### src/rtl/mem_arb_pkg.sv
// Shared types and constants for the unified IF/MEM memory arbiter.
package mem_arb_pkg;

  typedef enum logic [1:0] {
    IDLE  = 2'd0,
    ISSUE = 2'd1,
    WAIT  = 2'd2
  } arb_state_e;

  typedef enum logic {
    OWN_I = 1'b0,
    OWN_D = 1'b1
  } arb_owner_e;

  localparam logic [3:0] WEN_LOAD   = 4'b0000;
  localparam int         PERF_CNT_W = 32;

  function automatic logic [PERF_CNT_W-1:0] sat_inc(input logic [PERF_CNT_W-1:0] v);
    return (&v) ? v : v + 1'b1;
  endfunction

endpackage

### src/rtl/arb_perf_counters.sv
// Saturating wait/conflict counters for the unified memory arbiter.
module arb_perf_counters
  import mem_arb_pkg::*;
(
  input  logic                  clk,
  input  logic                  rst_n,
  input  logic                  i_stall,
  input  logic                  d_stall,
  input  logic                  conflict,
  output logic [PERF_CNT_W-1:0] perf_i_wait_cnt,
  output logic [PERF_CNT_W-1:0] perf_d_wait_cnt,
  output logic [PERF_CNT_W-1:0] perf_conflict_cnt
);

  always_ff @(posedge clk or negedge rst_n) begin
    if (!rst_n) begin
      perf_i_wait_cnt   <= '0;
      perf_d_wait_cnt   <= '0;
      perf_conflict_cnt <= '0;
    end else begin
      if (i_stall)  perf_i_wait_cnt   <= sat_inc(perf_i_wait_cnt);
      if (d_stall)  perf_d_wait_cnt   <= sat_inc(perf_d_wait_cnt);
      if (conflict) perf_conflict_cnt <= sat_inc(perf_conflict_cnt);
    end
  end

endmodule

### src/rtl/unified_mem_arbiter.sv
// Single-outstanding arbiter sharing one memory port between IF and MEM stages.
// Define ARB_PERF_CNT_EN to add the perf_* wait/conflict counter outputs.
module unified_mem_arbiter
  import mem_arb_pkg::*;
#(
  parameter int D_BURST_MAX = 4
) (
  input  logic        clk,
  input  logic        rst_n,
  input  logic        i_req,
  input  logic [31:0] i_addr,
  output logic [31:0] i_rdata,
  output logic        i_rvalid,
  output logic        i_stall,
  input  logic        d_req,
  input  logic [3:0]  d_wen,
  input  logic [31:0] d_addr,
  input  logic [31:0] d_wdata,
  output logic [31:0] d_rdata,
  output logic        d_rvalid,
  output logic        d_stall,
  output logic        m_req,
  output logic [31:0] m_addr,
  output logic [3:0]  m_wen,
  output logic [31:0] m_wdata,
  input  logic        m_ready,
  input  logic        m_rvalid,
  input  logic [31:0] m_rdata
`ifdef ARB_PERF_CNT_EN
  ,
  output logic [PERF_CNT_W-1:0] perf_i_wait_cnt,
  output logic [PERF_CNT_W-1:0] perf_d_wait_cnt,
  output logic [PERF_CNT_W-1:0] perf_conflict_cnt
`endif
);

  localparam logic [3:0] BURST_LIMIT = 4'(D_BURST_MAX);

  arb_state_e  state_q, state_d;
  arb_owner_e  owner_q, owner_d;
  logic [3:0]  burst_q, burst_d;
  logic        m_req_d;
  logic [31:0] m_addr_d;
  logic [3:0]  m_wen_d;
  logic [31:0] m_wdata_d;
  logic        grant_d, grant_i, done;

  // D normally wins; once it has taken BURST_LIMIT grants past a waiting fetch, IF goes next.
  assign grant_d = d_req && !(i_req && (burst_q == BURST_LIMIT));
  assign grant_i = i_req && !grant_d;
  assign done    = (state_q == WAIT) && m_rvalid;

  always_ff @(posedge clk or negedge rst_n) begin
    if (!rst_n) begin
      state_q <= IDLE;
      owner_q <= OWN_I;
      burst_q <= '0;
      m_req   <= 1'b0;
      m_addr  <= '0;
      m_wen   <= '0;
      m_wdata <= '0;
    end else begin
      state_q <= state_d;
      owner_q <= owner_d;
      burst_q <= burst_d;
      m_req   <= m_req_d;
      m_addr  <= m_addr_d;
      m_wen   <= m_wen_d;
      m_wdata <= m_wdata_d;
    end
  end

  always_comb begin
    state_d   = state_q;
    owner_d   = owner_q;
    burst_d   = burst_q;
    m_req_d   = m_req;
    m_addr_d  = m_addr;
    m_wen_d   = m_wen;
    m_wdata_d = m_wdata;
    i_rvalid  = 1'b0;
    d_rvalid  = 1'b0;
    i_rdata   = '0;
    d_rdata   = '0;

    unique case (state_q)
      IDLE: begin
        if (grant_d) begin
          owner_d   = OWN_D;
          m_req_d   = 1'b1;
          m_addr_d  = d_addr;
          m_wen_d   = d_wen;
          m_wdata_d = d_wdata;
          state_d   = ISSUE;
          if (!i_req)                    burst_d = '0;
          else if (burst_q != BURST_LIMIT) burst_d = burst_q + 4'd1;
        end else if (grant_i) begin
          owner_d   = OWN_I;
          m_req_d   = 1'b1;
          m_addr_d  = i_addr;
          m_wen_d   = WEN_LOAD;
          m_wdata_d = '0;
          state_d   = ISSUE;
          burst_d   = '0;
        end
      end
      ISSUE: begin
        if (m_ready) begin
          m_req_d = 1'b0;
          state_d = WAIT;
        end
      end
      WAIT: begin
        if (done) state_d = IDLE;
      end
      default: state_d = IDLE;
    endcase

    // Completion is forwarded in the same cycle the memory reports it.
    if (done) begin
      if (owner_q == OWN_D) begin
        d_rvalid = 1'b1;
        d_rdata  = m_rdata;
      end else begin
        i_rvalid = 1'b1;
        i_rdata  = m_rdata;
      end
    end
  end

  assign i_stall = i_req && !i_rvalid;
  assign d_stall = d_req && !d_rvalid;

`ifdef ARB_PERF_CNT_EN
  logic conflict;
  assign conflict = (state_q == IDLE) && i_req && d_req;

  arb_perf_counters u_perf (
    .clk               (clk),
    .rst_n             (rst_n),
    .i_stall           (i_stall),
    .d_stall           (d_stall),
    .conflict          (conflict),
    .perf_i_wait_cnt   (perf_i_wait_cnt),
    .perf_d_wait_cnt   (perf_d_wait_cnt),
    .perf_conflict_cnt (perf_conflict_cnt)
  );
`endif

endmodule

### config.mk
export PLATFORM = asap7
export DESIGN_NAME = unified_mem_arbiter
export DESIGN_NICKNAME = d
export VERILOG_FILES = /design/src/rtl/mem_arb_pkg.sv /design/src/rtl/arb_perf_counters.sv /design/src/rtl/unified_mem_arbiter.sv
export SDC_FILE = /design/constraint.sdc
export NUM_CORES = 1
export LEC_CHECK = 0
export BUFFER_PORTS_ARGS = -buffer_cell BUFx2_ASAP7_75t_R
export CAP_MARGIN = 20
export CORE_ASPECT_RATIO = 1.4
export CORE_UTILIZATION = 46
export CORNER = WC
export DETAILED_ROUTE_END_ITERATION = 10
export GPL_ROUTABILITY_DRIVEN = 0
export PLACE_DENSITY_LB_ADDON = 0.3
export SLEW_MARGIN = 15
export SYNTH_ARGS = -nofsm -noshare
export SYNTH_HDL_FRONTEND = slang
export SYNTH_SLANG_ARGS = --single-unit
### constraint.sdc
# times in ps, capacitances in fF
create_clock -name clk -period 497 [get_ports clk]
set_input_delay 99.4 -clock clk [delete_from_list [all_inputs] [get_ports clk]]
set_output_delay 99.4 -clock clk [all_outputs]
set_load 5 [all_outputs]
==> results of run 1 <==
-- power by group through the flow --
stage | Combinational, W | Sequential (W) | Clock, W
after floorplan | 0.000367 | 0.000258 | 0
after global placement | 0.000473 | 0.000261 | 0
after detailed placement | 0.000479 | 0.000261 | 0
after CTS | 0.000487 | 0.000258 | 0.000100
after global routing | 0.000510 | 0.000260 | 0.000105
final | 0.000491 | 0.000257 | 0.0000991
-- worst max path at each step --
stage / to / slack, ps
2_1_floorplan: d_rdata[23] / 73
3_3_place_gp: i_rdata[30] / 62
3_5_place_dp: i_rdata[28] / 55
4_1_cts: i_rdata[28] / 3
5_1_grt: d_rdata[29] / -14
6_report: d_rdata[29] / 0.2
-- state kept, by name, summed over array words and instances, names as in the netlist --
| register | flops |
|---|---|
| m_addr | 32 |
| m_wdata | 32 |
| burst_q | 4 |
| m_wen | 4 |
| state_q | 2 |
| m_req | 1 |
| owner_q | 1 |
-- synthesized netlist by cell type (all sizes together) --
master / instances / share of area
AND2: 99 / 0.14
BUF: 33 / 0.053
AO21: 74 / 0.11
AND5: 1 / 0.0019
NAND2: 2 / 0.0028
AO221: 1 / 0.0024
OA31: 2 / 0.0071
AND4: 4 / 0.0066
AND3: 40 / 0.057
NOR2: 4 / 0.0057
AO31: 1 / 0.0038
OA21: 1 / 0.0017
TIEHI: 1 / 0.00071
OA22: 32 / 0.076
OR3: 2 / 0.0028
OAI21: 2 / 0.0038
INV: 79 / 0.056
DFFASRHQN: 76 / 0.47
NAND3: 1 / 0.0047
OR2: 1 / 0.0014
-- stage by stage --
step / worst slack [ps] / area, um^2 / std cells / util
CTS: 2.884 / 89.05 / 902 / 0.6787
floorplan: 72.98 / 64.90 / 531 / -
global route: -13.87 / 91.10 / 904 / 0.6942
detailed placement: 54.64 / 85.66 / 883 / 0.6528
global placement: 61.93 / 85.66 / 883 / 0.6528
finish: 0.2060 / 91.10 / 904 / 0.6942
-- area by class of cell --
type | count | area share
clock buffer | 16 | 0.02129
timing repair buffer | 290 | 0.2695
tap | 100 | 0.03201
inverter | 79 | 0.03809
sequential | 76 | 0.3163
tie | 76 | 0.03649
multi-input combinational | 267 | 0.2863
-- cells by family (layout without fill, tap and decap cells) --
family                 Yosys count  count (layout)  share of synthesized area
buffers and inverters          112             385                     0.1088
AO/OA/AOI/OAI                  113             113                     0.1995
other                            1              76                  0.0007099
AND/OR/NAND/NOR                154             154                     0.2234
flip-flops                      76              76                     0.4676
-- per-layer routing --
| layer | track usage | routed length, um | vias to the layer above |
|---|---|---|---|
| M6 | 0 | 0 | 0 |
| M2 | 0.2065 | 534 | 2763 |
| M7 | 0 | 0 | - |
| M5 | 0.05408 | 135 | 2 |
| M1 | - | - | 2071 |
| M4 | 0.04081 | 195 | 136 |
| M3 | 0.2417 | 871 | 436 |
-- repair_timing --
action / in CTS / in global routing
setup buffers: 1 / 2
gates resized for setup: 81 / 66
gates cloned: 2 / 0
setup endpoints to repair: 68 / 66
endpoints found under the hold margin: 0 / 0
==> results.py, run 1 <==
metrics = {
    "grt": {
        "overflow": 0,
        "track_usage": 0.1115,
        "grt_pass1_vias": 5425,
        "grt_max_degree": 49,
        "grt_pass1_wl_um": 2633,
    },
    "setup_path": {
        "cp.arrival_ps": 397,
        "worstPathMaxFanout": 17,
        "worstSetupStartpoint": "state_q[1]$_DFFE_PN0P_",
        "start_kind": "flip-flop",
        "path_class": "flip-flop to primary output",
        "crit_slowest_cell": "DFFASRHQNx1",
        "cp.depth": 5,
        "timing.rr.start": "burst_q[1]$_DFFE_PN0P_",
        "crit_path_end_kind": "primary output",
        "critical_path.top_delay_family": "flip-flops",
        "r2r-end": "m_wdata[17]$_DFFE_PN0P_",
        "ff2ff_setup_slack_ps": 57,
        "r2r_cells": 5,
        "critPathBufInv": 3,
        "cp_slowest_stage_delay_ps": 104,
        "path_cells": "INVx2 > AND4x2 > BUFx6f > AND2x2 > BUFx4f",
        "critPathRequiredTime_ps": 398,
    },
    "power": {
        "leakagePower_nw": 1172,
        "swShare": 0.4234,
        "combinationalPowerShare": 0.579,
        "power_density_nw_per_um2": 9303,
        "irDropWorstVdd_v": 0.002630,
        "power.total_w": 0.0008475,
        "pwr-share-seq": 0.304,
        "p_int_w": 0.0004874,
        "p_clk_frac": 0.117,
        "p_sw_w": 0.0003588,
    },
    "drt": {
        "wl_per_cell_um": 1.923,
        "vias": 5408,
        "via_per_inst": 5.982,
        "first_pass_iters": 4,
        "drt_wl_total_um": 1738,
        "initialDrtViolationCount": 93,
        "drc_errors": 0,
        "ant_nets": 0,
    },
    "die": {
        "die-area_um2": 184.9,
        "die_y_um": 15.69,
        "io_pins": 275,
        "die_w_um": 11.78,
        "start_util": 0.4696,
        "std_cell_rows": 50,
        "coreArea_um2": 131.2,
    },
    "synthesis": {
        "syn-cell-area_um2": 61.62,
        "syn_area_per_cell_um2": 0.1351,
        "ys_warn_count": 1,
        "ys_seq_area_frac": 0.4676,
        "synth_cells": 456,
        "synth_cell_types": 25,
        "ys_seq_elements": 76,
    },
    "clocking": {
        "cts_tree": "done",
        "cts_num_sinks": 76,
        "clockBufferDepth": 2,
        "cts_hold_buf": 0,
        "numCtsBuffers": 9,
        "clk_latency_ps": 90,
        "htree_levels": 3,
        "root_buffer": "BUFx4",
        "clk_pin_slew_ps": 33,
    },
    "layout": {
        "fillers": 692,
        "seqCellArea_um2": 28.81,
        "syn_to_final_growth_pct": 47.85,
        "mostFrequentLayoutCell": "BUFx2",
        "mostFrequentLayoutCells": "BUFx2, AND2x2, INVx1",
        "diodes": 0,
        "multi_input_area_um2": 26.08,
        "layout-drive-gt1-share": 0.5547,
        "nNetsFinal": 937,
    },
    "sta": {
        "hold_violations": 0,
        "hold_ws_ps": 14.89,
        "skew_ps": 5.966,
        "setup_violations": 0,
        "slew_violations": 0,
        "layout_min_cycle_time_ps": 496.8,
        "tightest_slew_ps": 170.5,
        "min_period_over_period": 0.9996,
        "fmax_mhz": 2013,
        "rsz0062_at_grt": "true",
        "tns_ps": 0,
        "max_slew_margin": 0.4672,
    },
    "placement": {
        "io_buffers": 274,
        "dp_hpwl_um": 1361,
    },
    "run": {
        "cap_violations": 0,
    },
    "run_status": {
        "status": "complete, no violations",
    },
    "hold_path": {
        "holdCritPathClass": "input port to async pin",
    },
}
Power figures use the tool's default switching activity.
==> run 2, diff against run 1 <==
- CTS_CLUSTER_DIAMETER: default -> 5
- PLACE_DENSITY: default -> 0.82
- PLACE_DENSITY_LB_ADDON: 0.3 -> default
==> run 2 against run 1 <==
  * First-iteration DRC count shrank 20%
  * Largest power group unchanged
  * Clock power fell by 25%
  * Non-clock buffer count shrank 1
  * Sequential share of layout area grew 0.26 points
  * Via count up 0.52%
  * Wire length grew 0.46%
  * Register-to-register slack about the same
  * Setup slack better by 6.2 ps
  * Critical endpoint is now i_rdata[26]
  * Worst hold slack improved by 17 ps
  * Critical path type unchanged
  * Clock skew down 0.55 ps
  * Critical path depth did not move
  * Maximum frequency is 1.3% higher
  * Largest cell class unchanged
==> results.py, run 2 (synthesis results as in run 1) <==
metrics = {
    "run_status": {
        "status": "complete, no violations",
    },
    "setup_path": {
        "critical_path.top_delay_family": "flip-flops",
        "worstPathMaxFanout": 17,
        "crit_path_end_kind": "primary output",
        "cp.arrival_ps": 391,
        "cp_slowest_stage_delay_ps": 101,
        "path_cells": "INVx2 > AND4x2 > BUFx6f > AND2x2 > BUFx4f",
        "critPathRequiredTime_ps": 398,
        "critPathBufInv": 3,
        "path_class": "flip-flop to primary output",
        "start_kind": "flip-flop",
        "crit_slowest_cell": "DFFASRHQNx1",
    },
    "power": {
        "p_clk_frac": 0.090,
        "swShare": 0.4312,
        "irDropWorstVdd_v": 0.002568,
        "power.total_w": 0.0008246,
        "power_density_nw_per_um2": 9125,
        "leakagePower_nw": 1160,
        "p_int_w": 0.0004679,
        "p_sw_w": 0.0003555,
        "combinationalPowerShare": 0.596,
        "pwr-share-seq": 0.314,
    },
    "drt": {
        "m4WireLength_um": 206,
        "wl_per_cell_um": 1.942,
        "ant_nets": 0,
        "first_pass_iters": 2,
        "via_per_inst": 6.047,
        "drc_errors": 0,
        "drt_wl_total_um": 1746,
        "vias": 5436,
        "route.m3.wl_um": 892,
        "initialDrtViolationCount": 74,
        "m2_length_um": 516,
    },
    "clocking": {
        "cts_hold_buf": 0,
        "numCtsBuffers": 9,
        "root_buffer": "BUFx4",
        "cts_tree": "done",
        "clockBufferDepth": 2,
        "htree_levels": 3,
        "clk_pin_slew_ps": 31,
        "cts_num_sinks": 76,
        "clk_latency_ps": 87,
    },
    "sta": {
        "setup_violations": 0,
        "slew_violations": 0,
        "fmax_mhz": 2038,
        "min_period_over_period": 0.9870,
        "layout_min_cycle_time_ps": 490.6,
        "max_slew_margin": 0.3943,
        "hold_violations": 0,
        "skew_ps": 5.413,
        "tightest_slew_ps": 193.8,
        "rsz0062_at_grt": "true",
    },
    "placement": {
        "io_buffers": 274,
        "dp_hpwl_um": 1384,
    },
    "grt": {
        "track_usage": 0.1081,
        "overflow": 0,
        "grt_pass1_wl_um": 2567,
        "grt_max_degree": 45,
        "grt_pass1_vias": 5362,
    },
    "die": {
        "coreArea_um2": 131.2,
        "std_cell_rows": 50,
        "io_pins": 275,
        "die_w_um": 11.78,
        "die_y_um": 15.69,
        "start_util": 0.4696,
        "die-area_um2": 184.9,
    },
    "run": {
        "cap_violations": 0,
    },
    "layout": {
        "nNetsFinal": 936,
        "diodes": 0,
        "syn_to_final_growth_pct": 46.66,
        "fin_util": 0.6887,
        "mostFrequentLayoutCells": "BUFx2, AND2x2, INVx1",
        "layout-drive-gt1-share": 0.5519,
        "mostFrequentLayoutCell": "BUFx2",
        "top_regs": "m_addr x32, m_wdata x32",
    },
    "hold_path": {
        "holdCritPathClass": "input port to async pin",
    },
}
## run 2: repair_timing
| item | in CTS | in global routing |
|---|---|---|
| setup endpoints to repair | 68 | 65 |
| hold endpoints to repair | 0 | 0 |
| cloned | 2 | 0 |
| setup buffers | 1 | 1 |
| resized for setup | 17 | 128 |
## run 2: worst paths after layout
check,slack (ps),startpoint,end,cells after the start
max,6,state_q[1]$_DFFE_PN0P_,i_rdata[26],5
min,31,rst_n,m_wdata[8]$_DFFE_PN0P_,1
max reg2reg,57,burst_q[0]$_DFFE_PN0P_,m_addr[28]$_DFFE_PN0P_,5
min reg2reg,85,m_req$_DFFE_PN0P_,m_req$_DFFE_PN0P_,1
max in group asynchronous,334,rst_n,m_addr[6]$_DFFE_PN0P_,2
min in group clk,45,m_ready,state_q[0]$_DFFE_PN0P_,3
## run 2: per-layer routing
layer	up-vias	global-route usage	share of wire
M7	-	0	0
M6	0	0	0
M5	0	0.05164	0.074
M4	135	0.04168	0.12
M3	446	0.2399	0.51
M2	2789	0.1924	0.30
M1	2066	-	-
## run 2: worst reg2reg max path, stage delays in order (launching register included)
cell,delay [ps]
DFFASRHQNx1,145
NAND3x2,47
OA31x2,49
BUFx2,79
AO21x1,57
OA22x2,33
## run 2: power by group through the flow
stage / clock network, W / registers (W) / logic, W
after floorplan: 0 / 0.000258 / 0.000367
after global placement: 0 / 0.000262 / 0.000475
after detailed placement: 0 / 0.000263 / 0.000481
after CTS: 0.0000759 / 0.000259 / 0.000485
after global routing: 0.0000798 / 0.000262 / 0.000511
final: 0.0000746 / 0.000259 / 0.000491
## run 2: metrics by stage
stage	instance area (um^2)	std cells	hold slack, ps	worst slack [ps]	setup TNS [ps]
floorplan	64.90	531	71.15	72.98	0
global placement	85.75	883	83.65	64.57	0
detailed placement	85.75	883	85.54	52.19	0
CTS	87.51	898	33.18	0.8348	0
global route	90.37	899	32.04	-8.950	-325.5
finish	90.37	899	31.43	6.436	0
## run 2: final cells by class
class | count | area [um^2]
tap | 100 | 2.916
tie | 76 | 3.324
inverter | 79 | 3.470
timing repair buffer | 289 | 24.52
multi-input combinational | 267 | 26.08
clock buffer | 12 | 1.239
sequential | 76 | 28.81
fill | 706 | 40.85
==> run 3, diff against run 2 <==
- CORE_UTILIZATION: 46 -> 40
- PLACE_DENSITY: 0.82 -> 0.75
==> run 3 against run 2 <==
  * Power increased by 0.70%
  * Setup slack got worse by 5.0 ps
  * Clock skew decreased by 0.061 ps
  * Largest power group unchanged
  * Global-route usage decreased by 0.92 points
==> results.py, run 3 (synthesis results as in run 1) <==
metrics = {
    "run_status": {
        "status": "complete, no violations",
    },
    "setup_path": {
        "critical_path.top_delay_family": "flip-flops",
        "critPathBufInv": 3,
        "cp.depth": 5,
        "ff2ff_setup_slack_ps": 56,
        "r2r_cells": 7,
        "crit_path_end_kind": "primary output",
        "cp.arrival_ps": 396,
        "start_kind": "flip-flop",
        "crit_path_end": "d_rdata[11]",
        "timing.rr.start": "state_q[1]$_DFFE_PN0P_",
        "cp_slowest_stage_delay_ps": 104,
        "path_cells": "INVx2 > AND4x2 > BUFx6f > AND2x2 > BUFx4f",
        "critPathRequiredTime_ps": 398,
        "worstSetupStartpoint": "state_q[1]$_DFFE_PN0P_",
        "r2r-end": "m_wdata[2]$_DFFE_PN0P_",
        "path_class": "flip-flop to primary output",
        "worstPathMaxFanout": 17,
        "crit_slowest_cell": "DFFASRHQNx1",
    },
    "sta": {
        "max_slew_margin": 0.3372,
        "tightest_slew_ps": 212.1,
        "skew_ps": 5.352,
        "min_period_over_period": 0.9971,
        "layout_min_cycle_time_ps": 495.5,
        "slew_violations": 0,
        "hold_violations": 0,
        "rsz0062_at_grt": "true",
        "setup_violations": 0,
        "fmax_mhz": 2018,
    },
    "drt": {
        "vias": 5443,
        "wl_per_cell_um": 1.954,
        "via_per_inst": 5.981,
        "drc_errors": 0,
        "ant_nets": 0,
        "drt_wl_total_um": 1778,
        "first_pass_iters": 4,
        "initialDrtViolationCount": 107,
    },
    "placement": {
        "io_buffers": 274,
        "dp_hpwl_um": 1386,
        "dpl.cell_count": 891,
    },
    "die": {
        "std_cell_rows": 54,
        "coreArea_um2": 152.0,
        "start_util": 0.4055,
        "die_w_um": 12.49,
        "die-area_um2": 208.4,
        "io_pins": 275,
        "die_y_um": 16.69,
    },
    "layout": {
        "mostFrequentLayoutCells": "BUFx2, AND2x2, INVx1",
        "fin_util": 0.5975,
        "final_cells": 910,
        "layout-drive-gt1-share": 0.5536,
        "top_regs": "m_addr x32, m_wdata x32",
        "syn_to_final_growth_pct": 47.35,
        "diodes": 0,
        "nNetsFinal": 936,
        "mostFrequentLayoutCell": "BUFx2",
    },
    "clocking": {
        "cts_tree": "done",
        "cts_hold_buf": 0,
        "root_buffer": "BUFx4",
        "numCtsBuffers": 9,
        "clockBufferDepth": 2,
        "clk_pin_slew_ps": 37,
        "htree_levels": 3,
        "cts_num_sinks": 76,
        "clk_latency_ps": 89,
    },
    "run": {
        "cap_violations": 0,
    },
    "grt": {
        "grt_pass1_vias": 5593,
        "overflow": 0,
        "grt_max_degree": 52,
        "track_usage": 0.09899,
        "grt_pass1_wl_um": 2652,
    },
    "power": {
        "irDropWorstVdd_v": 0.003434,
        "power_density_nw_per_um2": 9146,
        "leakagePower_nw": 1165,
    },
    "hold_path": {
        "holdCritPathClass": "input port to async pin",
    },
}
run 3: cell types whose count changed in the layout (fill, tap and decap cells not counted):
| cell | delta |
|---|---|
| BUFx2 | -1 |
| BUFx4f | -1 |
| BUFx8 | -1 |
| BUFx3 | +1 |
| BUFx5 | +1 |
| BUFx10 | +1 |
| INVx3 | +4 |
| BUFx6f | -1 |
run 3: worst min path at each step:
stage                                 start                endpoint  slack, ps  cells after the start
after floorplan                       rst_n  burst_q[0]$_DFFE_PN0P_         71                      0
after global routing                  rst_n   m_addr[3]$_DFFE_PN0P_         27                      1
after detailed placement  m_req$_DFFE_PN0P_       m_req$_DFFE_PN0P_         84                      1
after CTS                             rst_n   m_addr[6]$_DFFE_PN0P_         35                      1
after global placement    m_req$_DFFE_PN0P_       m_req$_DFFE_PN0P_         84                      1
final                                 rst_n   m_addr[6]$_DFFE_PN0P_         32                      1
run 3: report_power, final:
part	switching (W)	internal, W
clock network	0.0000474	0.0000362
logic	0.000289	0.000198
registers	0.0000246	0.000234
run 3: worst register-to-register path, stage delays in order, from the launching register on:
cell and delay (ps):
DFFASRHQNx1 98, BUFx2 36, BUFx2 27, AND2x2 34
OA21x2 50, BUFx2 82, AND3x1 61, AO21x1 25
run 3: timing repair:
| action | 4_1_cts | 5_1_grt |
|---|---|---|
| pin swaps | 0 | 0 |
| endpoints found under the setup margin | 68 | 66 |
| resized for setup | 81 | 68 |
| setup buffers | 1 | 1 |
| gates cloned | 2 | 0 |
run 3: final cells by class:
cell class,instances,area (um^2)
fill,805,61.16
sequential,76,28.81
multi-input combinational,267,26.08
timing repair buffer,289,24.47
inverter,79,3.470
tie,76,3.324
tap,108,3.149
clock buffer,11,1.196
clock inverter,4,0.2916
run 3: per-layer routing:
| metal | wire length (um) | global-route usage | vias to the layer above |
|---|---|---|---|
| M1 | - | - | 2068 |
| M2 | 538 | 0.1782 | 2804 |
| M3 | 913 | 0.2180 | 435 |
| M4 | 191 | 0.03284 | 136 |
| M5 | 135 | 0.05203 | 0 |
| M6 | 0 | 0 | 0 |
| M7 | 0 | 0 | - |
run 3: per-stage QoR:
step	area (um^2)	setup TNS, ps	setup slack (ps)	total power (W)	hold slack [ps]
after floorplan	64.90	0	72.98	0.0006246	71.15
after global placement	85.82	0	62.50	0.0007346	84.27
after detailed placement	85.82	0	53.09	0.0007406	84.42
after CTS	88.76	0	2.611	0.0008290	34.54
after global routing	90.79	-623.8	-15.58	0.0008583	26.74
final	90.79	0	1.466	0.0008304	31.59
